[src/rtl/ps2_kbd_ascii_pkg.sv]
// rtl/ps2_kbd_ascii_pkg.sv - shared types, scancode constants and Set-2 to ASCII map
// Package kbd_pkg: event codes, prefix/shift scancodes, decoder FSM states,
// sc_to_ascii() returning 8'h00 for keys that have no mapping.
// Optional feature macro: KBD_SHIFT_EN (the shift argument only matters when it is set).
package kbd_pkg;

  typedef enum logic [1:0] {
    KBD_NONE    = 2'b00,
    KBD_PRESS   = 2'b01,
    KBD_RELEASE = 2'b10,
    KBD_REPEAT  = 2'b11
  } kbd_state_t;

  localparam logic [7:0] SC_BREAK  = 8'hF0;
  localparam logic [7:0] SC_EXT    = 8'hE0;
  localparam logic [7:0] SC_LSHIFT = 8'h12;
  localparam logic [7:0] SC_RSHIFT = 8'h59;

  typedef enum logic [1:0] {
    DEC_IDLE,
    DEC_BRK,
    DEC_EXT,
    DEC_EXT_BRK
  } dec_state_t;

  // 8'h00 means "unmapped"; no mapped key produces NUL.
  function automatic logic [7:0] sc_to_ascii(input logic [7:0] code, input logic shift);
    logic [7:0] a;
    a = 8'h00;
    case (code)
      8'h1C: a = 8'h61; 8'h32: a = 8'h62; 8'h21: a = 8'h63; 8'h23: a = 8'h64;
      8'h24: a = 8'h65; 8'h2B: a = 8'h66; 8'h34: a = 8'h67; 8'h33: a = 8'h68;
      8'h43: a = 8'h69; 8'h3B: a = 8'h6A; 8'h42: a = 8'h6B; 8'h4B: a = 8'h6C;
      8'h3A: a = 8'h6D; 8'h31: a = 8'h6E; 8'h44: a = 8'h6F; 8'h4D: a = 8'h70;
      8'h15: a = 8'h71; 8'h2D: a = 8'h72; 8'h1B: a = 8'h73; 8'h2C: a = 8'h74;
      8'h3C: a = 8'h75; 8'h2A: a = 8'h76; 8'h1D: a = 8'h77; 8'h22: a = 8'h78;
      8'h35: a = 8'h79; 8'h1A: a = 8'h7A;
      8'h45: a = 8'h30; 8'h16: a = 8'h31; 8'h1E: a = 8'h32; 8'h26: a = 8'h33;
      8'h25: a = 8'h34; 8'h2E: a = 8'h35; 8'h36: a = 8'h36; 8'h3D: a = 8'h37;
      8'h3E: a = 8'h38; 8'h46: a = 8'h39;
      8'h29: a = 8'h20;
      8'h5A: a = 8'h0D;
      8'h66: a = 8'h08;
      default: a = 8'h00;
    endcase
    // Only letters are affected by shift.
    if (shift && (a >= 8'h61) && (a <= 8'h7A)) a = a - 8'h20;
    return a;
  endfunction

endpackage

[src/rtl/ps2_kbd_ascii_if.sv]
// rtl/ps2_kbd_ascii_if.sv - keyboard pins and decoded event bundle
// ps2_clk/ps2_data : raw PS/2 lines from the keyboard (asynchronous)
// kbd_ascii        : ASCII of last event key
// state            : one-cycle event code (none/press/release/repeat)
// scan_code        : last accepted raw byte
// frame_err        : one-cycle pulse on a dropped frame
// master = keyboard/consumer side, slave = ps2_kbd_ascii.
interface ps2_kbd_ascii_if;
  logic       ps2_clk;
  logic       ps2_data;
  logic [7:0] kbd_ascii;
  logic [1:0] state;
  logic [7:0] scan_code;
  logic       frame_err;

  modport master (
    output ps2_clk, ps2_data,
    input  kbd_ascii, state, scan_code, frame_err
  );

  modport slave (
    input  ps2_clk, ps2_data,
    output kbd_ascii, state, scan_code, frame_err
  );
endinterface

[src/rtl/ps2_kbd_ascii_rx_frame.sv]
// rtl/ps2_kbd_ascii_rx_frame.sv - PS/2 device-to-host frame receiver (module ps2_rx_frame)
// Ports: clk, clrn (async active-low), ps2_clk/ps2_data (raw, async),
//        data_byte (last good byte), byte_valid (1-cycle), frame_err (1-cycle).
// Frame: start 0, D0..D7 LSB first, odd parity, stop 1; sampled on the
// synchronized ps2_clk falling edge. A stalled partial frame is discarded
// after TIMEOUT_CYCLES idle cycles.
module ps2_rx_frame #(
  parameter int TIMEOUT_CYCLES = 50000,
  parameter int SYNC_STAGES    = 3
) (
  input  logic       clk,
  input  logic       clrn,
  input  logic       ps2_clk,
  input  logic       ps2_data,
  output logic [7:0] data_byte,
  output logic       byte_valid,
  output logic       frame_err
);

  localparam int TW = $clog2(TIMEOUT_CYCLES + 1);

  logic [SYNC_STAGES-1:0] clk_sync;
  logic [SYNC_STAGES-1:0] dat_sync;
  logic                   clk_prev;
  logic                   fall;
  logic                   din;
  logic [3:0]             bit_cnt;
  logic [7:0]             shreg;
  logic                   par;
  logic [TW-1:0]          tcnt;

  assign fall = clk_prev & ~clk_sync[SYNC_STAGES-1];
  assign din  = dat_sync[SYNC_STAGES-1];

  // Lines idle high, so the synchronizers reset to 1 to avoid a false edge.
  always_ff @(posedge clk or negedge clrn) begin
    if (!clrn) begin
      clk_sync <= '1;
      dat_sync <= '1;
      clk_prev <= 1'b1;
    end else begin
      clk_sync <= {clk_sync[SYNC_STAGES-2:0], ps2_clk};
      dat_sync <= {dat_sync[SYNC_STAGES-2:0], ps2_data};
      clk_prev <= clk_sync[SYNC_STAGES-1];
    end
  end

  always_ff @(posedge clk or negedge clrn) begin
    if (!clrn) begin
      bit_cnt    <= 4'd0;
      shreg      <= 8'h00;
      par        <= 1'b0;
      tcnt       <= '0;
      data_byte  <= 8'h00;
      byte_valid <= 1'b0;
      frame_err  <= 1'b0;
    end else begin
      byte_valid <= 1'b0;
      frame_err  <= 1'b0;
      if (fall) begin
        tcnt <= '0;
        if (bit_cnt == 4'd0) begin
          if (din) frame_err <= 1'b1;
          else     bit_cnt   <= 4'd1;
        end else if (bit_cnt <= 4'd8) begin
          shreg   <= {din, shreg[7:1]};
          bit_cnt <= bit_cnt + 4'd1;
        end else if (bit_cnt == 4'd9) begin
          par     <= din;
          bit_cnt <= 4'd10;
        end else begin
          // Stop bit: data plus parity must hold an odd number of ones.
          bit_cnt <= 4'd0;
          if (din && (^{shreg, par})) begin
            data_byte  <= shreg;
            byte_valid <= 1'b1;
          end else begin
            frame_err  <= 1'b1;
          end
        end
      end else if (bit_cnt != 4'd0) begin
        if (tcnt == TW'(TIMEOUT_CYCLES - 1)) begin
          bit_cnt   <= 4'd0;
          tcnt      <= '0;
          frame_err <= 1'b1;
        end else begin
          tcnt <= tcnt + 1'b1;
        end
      end else begin
        tcnt <= '0;
      end
    end
  end

endmodule

[src/rtl/ps2_kbd_ascii.sv]
// rtl/ps2_kbd_ascii.sv - PS/2 keyboard front end: Set-2 make/break to ASCII events
// Ports: clk, clrn (async active-low), kbd (ps2_kbd_ascii_if.slave:
//        ps2_clk, ps2_data in; kbd_ascii, state, scan_code, frame_err out).
// Latency: stop bit sampled in cycle N -> event on state in N+2.
// Optional macro KBD_SHIFT_EN: either shift key held turns letters uppercase.
module ps2_kbd_ascii
  import kbd_pkg::*;
#(
  parameter int TIMEOUT_CYCLES = 50000,
  parameter int SYNC_STAGES    = 3
) (
  input  logic           clk,
  input  logic           clrn,
  ps2_kbd_ascii_if.slave kbd
);

  logic [7:0] rx_byte;
  logic       rx_valid;
  logic       rx_err;

  ps2_rx_frame #(
    .TIMEOUT_CYCLES(TIMEOUT_CYCLES),
    .SYNC_STAGES   (SYNC_STAGES)
  ) u_rx (
    .clk       (clk),
    .clrn      (clrn),
    .ps2_clk   (kbd.ps2_clk),
    .ps2_data  (kbd.ps2_data),
    .data_byte (rx_byte),
    .byte_valid(rx_valid),
    .frame_err (rx_err)
  );

  dec_state_t dec;
  kbd_state_t state_r;
  logic [7:0] ascii_r;
  logic [7:0] scan_r;
  logic [7:0] held_code;
  logic       shift_held;
  logic [7:0] ascii;
  logic       mapped;

`ifdef KBD_SHIFT_EN
  logic shift_l;
  logic shift_r;
  assign shift_held = shift_l | shift_r;
`else
  assign shift_held = 1'b0;
`endif

  assign ascii  = sc_to_ascii(rx_byte, shift_held);
  assign mapped = (ascii != 8'h00);

  always_ff @(posedge clk or negedge clrn) begin
    if (!clrn) begin
      dec       <= DEC_IDLE;
      state_r   <= KBD_NONE;
      ascii_r   <= 8'h00;
      scan_r    <= 8'h00;
      held_code <= 8'h00;
`ifdef KBD_SHIFT_EN
      shift_l   <= 1'b0;
      shift_r   <= 1'b0;
`endif
    end else begin
      state_r <= KBD_NONE;
      if (rx_valid) begin
        scan_r <= rx_byte;
        case (dec)
          DEC_IDLE: begin
            if (rx_byte == SC_BREAK) begin
              dec <= DEC_BRK;
            end else if (rx_byte == SC_EXT) begin
              dec <= DEC_EXT;
`ifdef KBD_SHIFT_EN
            end else if (rx_byte == SC_LSHIFT) begin
              shift_l <= 1'b1;
            end else if (rx_byte == SC_RSHIFT) begin
              shift_r <= 1'b1;
`endif
            end else if (mapped) begin
              ascii_r <= ascii;
              if (rx_byte == held_code) begin
                state_r <= KBD_REPEAT;
              end else begin
                state_r   <= KBD_PRESS;
                held_code <= rx_byte;
              end
            end
          end
          DEC_BRK: begin
            dec <= DEC_IDLE;
`ifdef KBD_SHIFT_EN
            if (rx_byte == SC_LSHIFT) begin
              shift_l <= 1'b0;
            end else if (rx_byte == SC_RSHIFT) begin
              shift_r <= 1'b0;
            end else
`endif
            if (mapped) begin
              state_r <= KBD_RELEASE;
              ascii_r <= ascii;
              if (rx_byte == held_code) held_code <= 8'h00;
            end
          end
          // Extended keys (arrows etc.) are swallowed without events.
          DEC_EXT: dec <= (rx_byte == SC_BREAK) ? DEC_EXT_BRK : DEC_IDLE;
          default: dec <= DEC_IDLE;
        endcase
      end
    end
  end

  assign kbd.kbd_ascii = ascii_r;
  assign kbd.state     = state_r;
  assign kbd.scan_code = scan_r;
  assign kbd.frame_err = rx_err;

endmodule
[src/flat_wrapper.sv]
// flat-port wrapper written by rule: the top's interface ports become plain ports
module ps2_kbd_ascii_flat import kbd_pkg::*;
#(
  parameter int TIMEOUT_CYCLES = 50000,
  parameter int SYNC_STAGES    = 3
)
  (clk, clrn, kbd_ps2_clk, kbd_ps2_data, kbd_kbd_ascii, kbd_state, kbd_scan_code, kbd_frame_err);
  ps2_kbd_ascii_if kbd_i ();
  input  logic clk;
  input  logic clrn;
  input wire logic [$bits(kbd_i.ps2_clk)-1:0] kbd_ps2_clk;
  input wire logic [$bits(kbd_i.ps2_data)-1:0] kbd_ps2_data;
  output wire logic [$bits(kbd_i.kbd_ascii)-1:0] kbd_kbd_ascii;
  output wire logic [$bits(kbd_i.state)-1:0] kbd_state;
  output wire logic [$bits(kbd_i.scan_code)-1:0] kbd_scan_code;
  output wire logic [$bits(kbd_i.frame_err)-1:0] kbd_frame_err;
  assign kbd_i.ps2_clk = kbd_ps2_clk;
  assign kbd_i.ps2_data = kbd_ps2_data;
  assign kbd_kbd_ascii = kbd_i.kbd_ascii;
  assign kbd_state = kbd_i.state;
  assign kbd_scan_code = kbd_i.scan_code;
  assign kbd_frame_err = kbd_i.frame_err;
  ps2_kbd_ascii #(.TIMEOUT_CYCLES(TIMEOUT_CYCLES), .SYNC_STAGES(SYNC_STAGES)) u_core (.clk(clk), .clrn(clrn), .kbd(kbd_i));
endmodule
[config.mk]
export PLATFORM = asap7
export DESIGN_NAME = ps2_kbd_ascii_flat
export DESIGN_NICKNAME = d
export VERILOG_FILES = /design/src/rtl/ps2_kbd_ascii_pkg.sv /design/src/rtl/ps2_kbd_ascii_if.sv /design/src/rtl/ps2_kbd_ascii_rx_frame.sv /design/src/rtl/ps2_kbd_ascii.sv /design/src/flat_wrapper.sv
export SDC_FILE = /design/constraint.sdc
export NUM_CORES = 1
export LEC_CHECK = 0
export BUFFER_PORTS_ARGS = -buffer_cell BUFx4_ASAP7_75t_R
export CAP_MARGIN = 20
export CORE_MARGIN = 1
export CORE_UTILIZATION = 43
export CORNER = BC
export CTS_BUF_LIST = BUFx4_ASAP7_75t_R BUFx8_ASAP7_75t_R
export CTS_CLUSTER_SIZE = 16
export DETAILED_ROUTE_END_ITERATION = 8
export GPL_ROUTABILITY_DRIVEN = 0
export PLACE_DENSITY_LB_ADDON = 0.2
export SYNTH_ARGS = -nofsm -noshare
export SYNTH_HDL_FRONTEND = slang
export SYNTH_SLANG_ARGS = --single-unit
[constraint.sdc]
# times in ps, capacitances in fF
create_clock -name clk -period 301 [get_ports clk]
set_input_delay 45.15 -clock clk [delete_from_list [all_inputs] [get_ports clk]]
set_output_delay 45.15 -clock clk [all_outputs]
set_load 0.5 [all_outputs]
# Word-level counts from Yosys, hierarchy flattened
# Memory sizes are Yosys's and may differ from the RTL's.
# Cells that the tools add are included.
totals:
  latchBits: 0
  regBits: 74
  output_inout_bits: 19
  ramBits: 0
  in_bits: 4
  wordCells: 101
  mem_bits_ro: 896
  n_memories: 1
memory_table:
  columns: ["memory", "words", "word_bits", "rd", "rd_ports_with_merged_regs", "wr", "line_no", "text"]
  rows:
  - ["(no name shown)", 128, 7, 1, 0, 0, "ps2_kbd_ascii_pkg.sv:30", "case (code)"]
classes:
  addsub: 2
  eq_ne: 15
  n_mul: 0
  n_shift: 0
  mux: 46
  order_cmp: 1
  reduce_logical: 16
  n_div: 0
  n_bitwise: 5
ops:
  columns: ["cell", "count"]
  rows:
  - ["$mux W8", 10]
  - ["$mux W16", 3]
  - ["$pmux W8 S2", 2]
  - ["$mux W4", 7]
  - ["$mux W2", 9]
  - ["$add A16 B1 Y16 const B", 1]
  - ["$eq A16 B16 Y1 const B", 1]
  - ["$eq A8 B8 Y1 const B", 2]
  - ["$mux W1", 13]
  - ["$reduce_xor A9 Y1", 1]
  - ["$eq A8 B8 Y1", 1]
  - ["$pmux W2 S2", 2]
  - ["$reduce_and A4 Y1", 2]
  - ["$reduce_and A8 Y1", 1]
  - ["$reduce_bool A8 Y1", 1]
  - ["$ne A2 B1 Y1 const B", 3]
  - ["$ne A2 B2 Y1 const B", 3]
  - ["$reduce_and A3 Y1", 2]
  - ["$reduce_bool A2 Y1", 3]
  - ["$reduce_and A5 Y1", 1]
  - ["$add A4 B1 Y4 const B", 1]
  - ["$eq A4 B4 Y1 const B", 1]
  - ["$le A4 B4 Y1 const B", 1]
  - ["$logic_not A4 Y1", 1]
  - ["10 further kinds", 13]

# Logic depth before layout (Yosys ltp)
# An unclocked memory read counts as a cell.
depth:
  word_depth: 8
  depth_mapped: 11
  mapped_depth_nobuf: 7

# Cells and area by module
# Synthesis repeated with hierarchy kept, for this count alone.
hier_totals:
  cells_unflattened: 443
  area_unflattened_um2: 62.548
by_module_without_submodules:
  columns: ["module", "area_each_um2", "instances", "cells_per_inst"]
  rows:
  - ["ps2_rx_frame", 32.105, 1, 202]
  - ["ps2_kbd_ascii", 30.443, 1, 241]

# Least setup slack after synthesis
# OpenSTA, ideal clock, no wires.
synth_timing:
  path_kind: "register to register"
  startpoint: "reg u_core.u_rx.tcnt[0]"
  endpoint: "reg u_core.u_rx.tcnt[13]"
  setup_slack_ps: 39.0
  arrival_time_ps: 247.4
  path_stages_with_launch: 8
  period_less_slack_ps: 262.0
  required_time_ps: 286.4
  path_cell_list: "DFFASRHQNx1 > OR5x1 > OR4x1 > OR3x1 > OR3x1 > OR2x2 > XOR2x2 > AND2x2"
synth_between:
  elab_chain_len: 4
  elab_cells_between_ends: 5
  classes_between: "add/sub (1); eq/ne (1); mux (3)"
synth_lines:
  columns: ["element", "line_no", "text"]
  rows:
  - ["start, declared", "ps2_kbd_ascii_rx_frame.sv:30", "logic [TW-1:0] tcnt;"]
  - ["start signal, assigned", "ps2_kbd_ascii_rx_frame.sv:87", "tcnt <= tcnt + 1'b1;"]
  - ["$add A16 B1 Y16 or $eq A16 B16 Y1 (tied branches)", "ps2_kbd_ascii_rx_frame.sv:87, ps2_kbd_ascii_rx_frame.sv:82", null]
  - ["$mux W16 (*)", "ps2_kbd_ascii_rx_frame.sv:82", "if (tcnt == TW'(TIMEOUT_CYCLES - 1)) begin"]
  - ["$mux W16 (*)", "ps2_kbd_ascii_rx_frame.sv:81", "end else if (bit_cnt != 4'd0) begin"]
  - ["$mux W16 (*)", "ps2_kbd_ascii_rx_frame.sv:60", "if (fall) begin"]
# Every way passes the cells marked *; elsewhere a longest branch is shown, timed or not.
# A chain may end at the register's enable or synchronous reset.

# Final worst setup path
layout_timing:
  startpoint: "reg u_core.u_rx.data_byte[2]"
  endpoint: "reg u_core.held_code[0]"
layout_between:
  elab_chain_len: 5
  elab_cells_between_ends: 13
  classes_between: "eq/ne (9); mux (1); reduce/logical (2); memory (1)"
layout_lines:
  columns: ["element", "line_no", "text"]
  rows:
  - ["start, declared", "ps2_kbd_ascii_rx_frame.sv:15", "output logic [7:0] data_byte,"]
  - ["start signal, assigned", "ps2_kbd_ascii_rx_frame.sv:75", "data_byte <= shreg;"]
  - ["$mem_v2 Z128 W7", null, null]
  - ["$mux W8", "ps2_kbd_ascii_pkg.sv:30", null]
  - ["$reduce_bool A8 Y1", "ps2_kbd_ascii.sv:52", "assign mapped = (ascii != 8'h00);"]
  - ["$ne A2 B1 Y1 (no source line)", null, null]
  - ["$reduce_and A8 Y1 (no source line) (*)", null, null]
  - ["end signal, assigned", "ps2_kbd_ascii.sv:87", "held_code <= rx_byte;"]
  - ["end, declared", "ps2_kbd_ascii.sv:38", "logic [7:0] held_code;"]
# Marks and branches as above.

==> results.json <==
{
  "status": "completed",
  "power.internal_mw": 0.948,
  "finalSetupViolations": 0,
  "p_leak_nw": 37.1,
  "netlist_area_sq_um": 61.7,
  "fillers": 793,
  "numCtsBuffers": 9,
  "fmax_mhz": 3590,
  "crit_end": "u_core.held_code[0]$_DFFE_PN0P_",
  "cts_max_level": 3,
  "synth.distinct_cells": 33,
  "rows": 44,
  "cts_tree": "built",
  "coreArea_sq_um": 142,
  "post_route_cells_drive_above_1_share_pct": 27.1,
  "die_w_um": 14.0,
  "r2r-start": "u_core.u_rx.data_byte[2]$_DFFE_PN0P_",
  "rsz0062_at_grt": "false",
  "dpl.hpwl_um": 805,
  "antenna_cells": 0,
  "multi_input_area_sq_um": 29.1,
  "hold_path_class": "input port to async pin",
  "synth_top_area_cell": "DFFASRHQNx1",
  "synthCells": 445,
  "firstDrtPassIters": 3,
  "ys.flop_type": "DFFASRHQNx1",
  "slew_viol_final": 0,
  "fin_util_pct": 50.0,
  "synth_area_leaders": "DFFASRHQNx1 45%, NAND2x1 5.8%, OA21x2 5.5%, XNOR2x2 4.7%, AND3x1 4.4%",
  "io_buffers": 21,
  "path_cells": "INVx1 > OA211x2 > OR4x1 > AOI221x1 > OR2x2 > AND3x1 > OAI22x1",
  "start_util_pct": 43.5,
  "crit_type": "flop to flop",
  "critical_path_required_ps": 342,
  "final.min_clock_period_ps": 278,
  "synth_seq_cells": 73,
  "drc_errors": 0,
  "slew_headroom_pct": 60.3,
  "tightest_slew_ps": 127,
  "synth_top_area_share_pct": 44.8,
  "wl_per_cell_um": 1.74,
  "routed_wl_mm": 1.11,
  "hold_viol": 0,
  "vias_per_cell": 6.57,
  "drt_iter0_drc": 68,
  "cts_setup_buffers": 0,
  "critPathMaxStageDelay_ps": 64,
  "grt_max_degree": 57,
  "r2r_end": "u_core.held_code[0]$_DFFE_PN0P_",
  "vias": 4170,
  "grt_pass1_vias": 3905,
  "startpoint": "u_core.u_rx.data_byte[2]$_DFFE_PN0P_",
  "grt_usage_pct": 7.33,
  "ys_seq_area_share_pct": 44.8,
  "peakVddDrop_mv": 4.98,
  "fin_setup_tns_ps": 0,
  "die_h_um": 14.0,
  "dieArea_sq_um": 195,
  "final_nets": 546,
  "syn_to_final_growth_pct": 14.9,
  "grt_overflow": 0,
  "pwr-share-seq_pct": 28.8,
  "yosys_warnings": 1,
  "p_sw_share_pct": 41.1,
  "cts.sinks": 73,
  "rr_worst_depth": 7,
  "power.switching_mw": 0.661,
  "clockRootBuffer": "BUFx4",
  "final_cell_mix": "73 x DFFASRHQNx1, 73 x TIEHIx1, 60 x INVx1",
  "combPwrFrac_pct": 56.6,
  "cts_max_path_buffers": 2,
  "post-route-period-util_pct": 92.5,
  "clk_pin_slew_worst_paths_ps": 18,
  "critical-path-slowest-cell": "DFFASRHQNx1",
  "power_density_mw_per_mm2": 22700,
  "ios": 23,
  "syn_area_per_cell_sq_um": 0.139,
  "clkLatencyLatePin_ps": 48,
  "path_max_fanout": 10,
  "cp.arrival_ps": 319,
  "finClkSkew_ps": 3.16,
  "end_kind": "flop",
  "route.antenna.remaining_nets": 0,
  "start_kind": "flop",
  "hold_slack_ps": 7.89,
  "layout.area.seq_sq_um": 27.7,
  "grt_pass1_wl_mm": 1.83,
  "drv_cap": 0,
  "r2r_slack_ps": 23,
  "async_reset_ff_share_pct": 100,
  "pwr-share-clk_pct": 14.6
}
==> metal layers <==
layer  wire length (um)  vias up  share of wire [%]  track usage (%)
M6                    0        0                  0                0
M4                   67       22                6.1             1.72
M3                  596      162                 54             15.5
M7                    0        -                  0                0
M5                   25        0                2.3             2.69
M2                  417     2358                 38             15.7
M1                    -     1628                  -                -
==> worst max-delay path, delay by kind of cell, from the launching register on <==
family / cells / cell delay [ps]
simple gates: 3 / 105
buf+inv: 1 / 36
flops: 1 / 64
compound gates: 3 / 61
==> stage by stage <==
step / cell area [sq um] / cells / setup WS [ps] / power (mW)
2_1_floorplan: 64.9 / 517 / 39.0 / 1.25
3_3_place_gp: 69.2 / 617 / 28.7 / 1.37
3_5_place_dp: 69.2 / 617 / 25.3 / 1.38
4_1_cts: 70.9 / 635 / 21.8 / 1.62
5_1_grt: 70.9 / 635 / 11.3 / 1.67
6_report: 70.9 / 635 / 22.7 / 1.61
==> state kept, by name (all words and copies together) (netlist names) <==
| register | count |
|---|---|
| u_core.kbd.scan_code | 8 |
| u_core.u_rx.clk_sync | 3 |
| u_core.u_rx.tcnt | 16 |
| u_core.u_rx.data_byte | 8 |
| u_core.u_rx.clk_prev | 1 |
| u_core.kbd.state | 2 |
| u_core.u_rx.shreg | 8 |
| u_core.kbd.kbd_ascii | 7 |
| u_core.u_rx.bit_cnt | 4 |
| u_core.dec | 2 |
| u_core.u_rx.frame_err | 1 |
| u_core.u_rx.byte_valid | 1 |
| u_core.u_rx.dat_sync | 3 |
| u_core.held_code | 8 |
| u_core.u_rx.par | 1 |
==> cell families (layout without fill, tap and decap cells) <==
group                    Yosys count  after routing  synth area share, %
buffers and inverters             89            119                 7.80
AO/OA/AOI/OAI                    105            105                 18.7
adder cells (fa/ha/maj)            1              1                0.213
other                              2             74                0.142
AND/OR/NAND/NOR                  153            153                 22.6
flip-flops                        73             73                 44.8
XOR/XNOR                          22             22                 5.74
==> repair_timing <==
| action | CTS | global route |
|---|---|---|
| hold buffers | 2 | 0 |
| endpoints found under the hold margin | 2 | 0 |
| gates resized for setup | 0 | 0 |
==> area by class of cell <==
type                       instances  share of cell area [%]
clock buffer                      11                    1.69
clock inverter                     5                   0.514
inverter                          60                    3.70
multi-input combinational        281                    41.1
sequential                        73                    39.0
tap                               88                    3.62
tie                               74                    4.57
timing repair buffer              43                    5.78
==> cell usage after synthesis (5+ instances only) <==
cell type and instances:
OR4x1 11, OAI22x1 7, OR3x1 24, AO21x1 27, XNOR2x2 18, AND3x1 31, BUFx2 24, OA211x2 9
NOR2x1 5, AND4x1 11, OA21x2 33, AO32x1 6, DFFASRHQNx1 73, BUFx3 5, OR2x2 13, AND2x2 10
OAI21x1 14, NAND2x1 41, INVx1 60
==> worst min path at each step <==
| stage | end | slack, ps | depth (start not counted) |
|---|---|---|---|
| after floorplan | u_core.u_rx.clk_prev$_DFF_PN1_ | 19 | 0 |
| after global placement | u_core.u_rx.dat_sync[2]$_DFF_PN1_ | 31 | 1 |
| after detailed placement | u_core.u_rx.dat_sync[2]$_DFF_PN1_ | 32 | 1 |
| after CTS | u_core.u_rx.dat_sync[0]$_DFF_PN1_ | 10 | 2 |
| after global routing | u_core.kbd.scan_code[1]$_DFFE_PN0P_ | 7 | 1 |
| final | u_core.kbd.scan_code[0]$_DFFE_PN0P_ | 8 | 1 |
==> power groups by stage <==
stage                     clock (mW)  combinational (mW)  sequential (mW)
final                          0.235               0.910            0.464
after floorplan                    0               0.822            0.430
after global routing           0.252               0.951            0.469
after CTS                      0.242               0.911            0.464
after detailed placement           0               0.908            0.472
after global placement             0               0.905            0.470
Power figures use the tool's default switching activity.
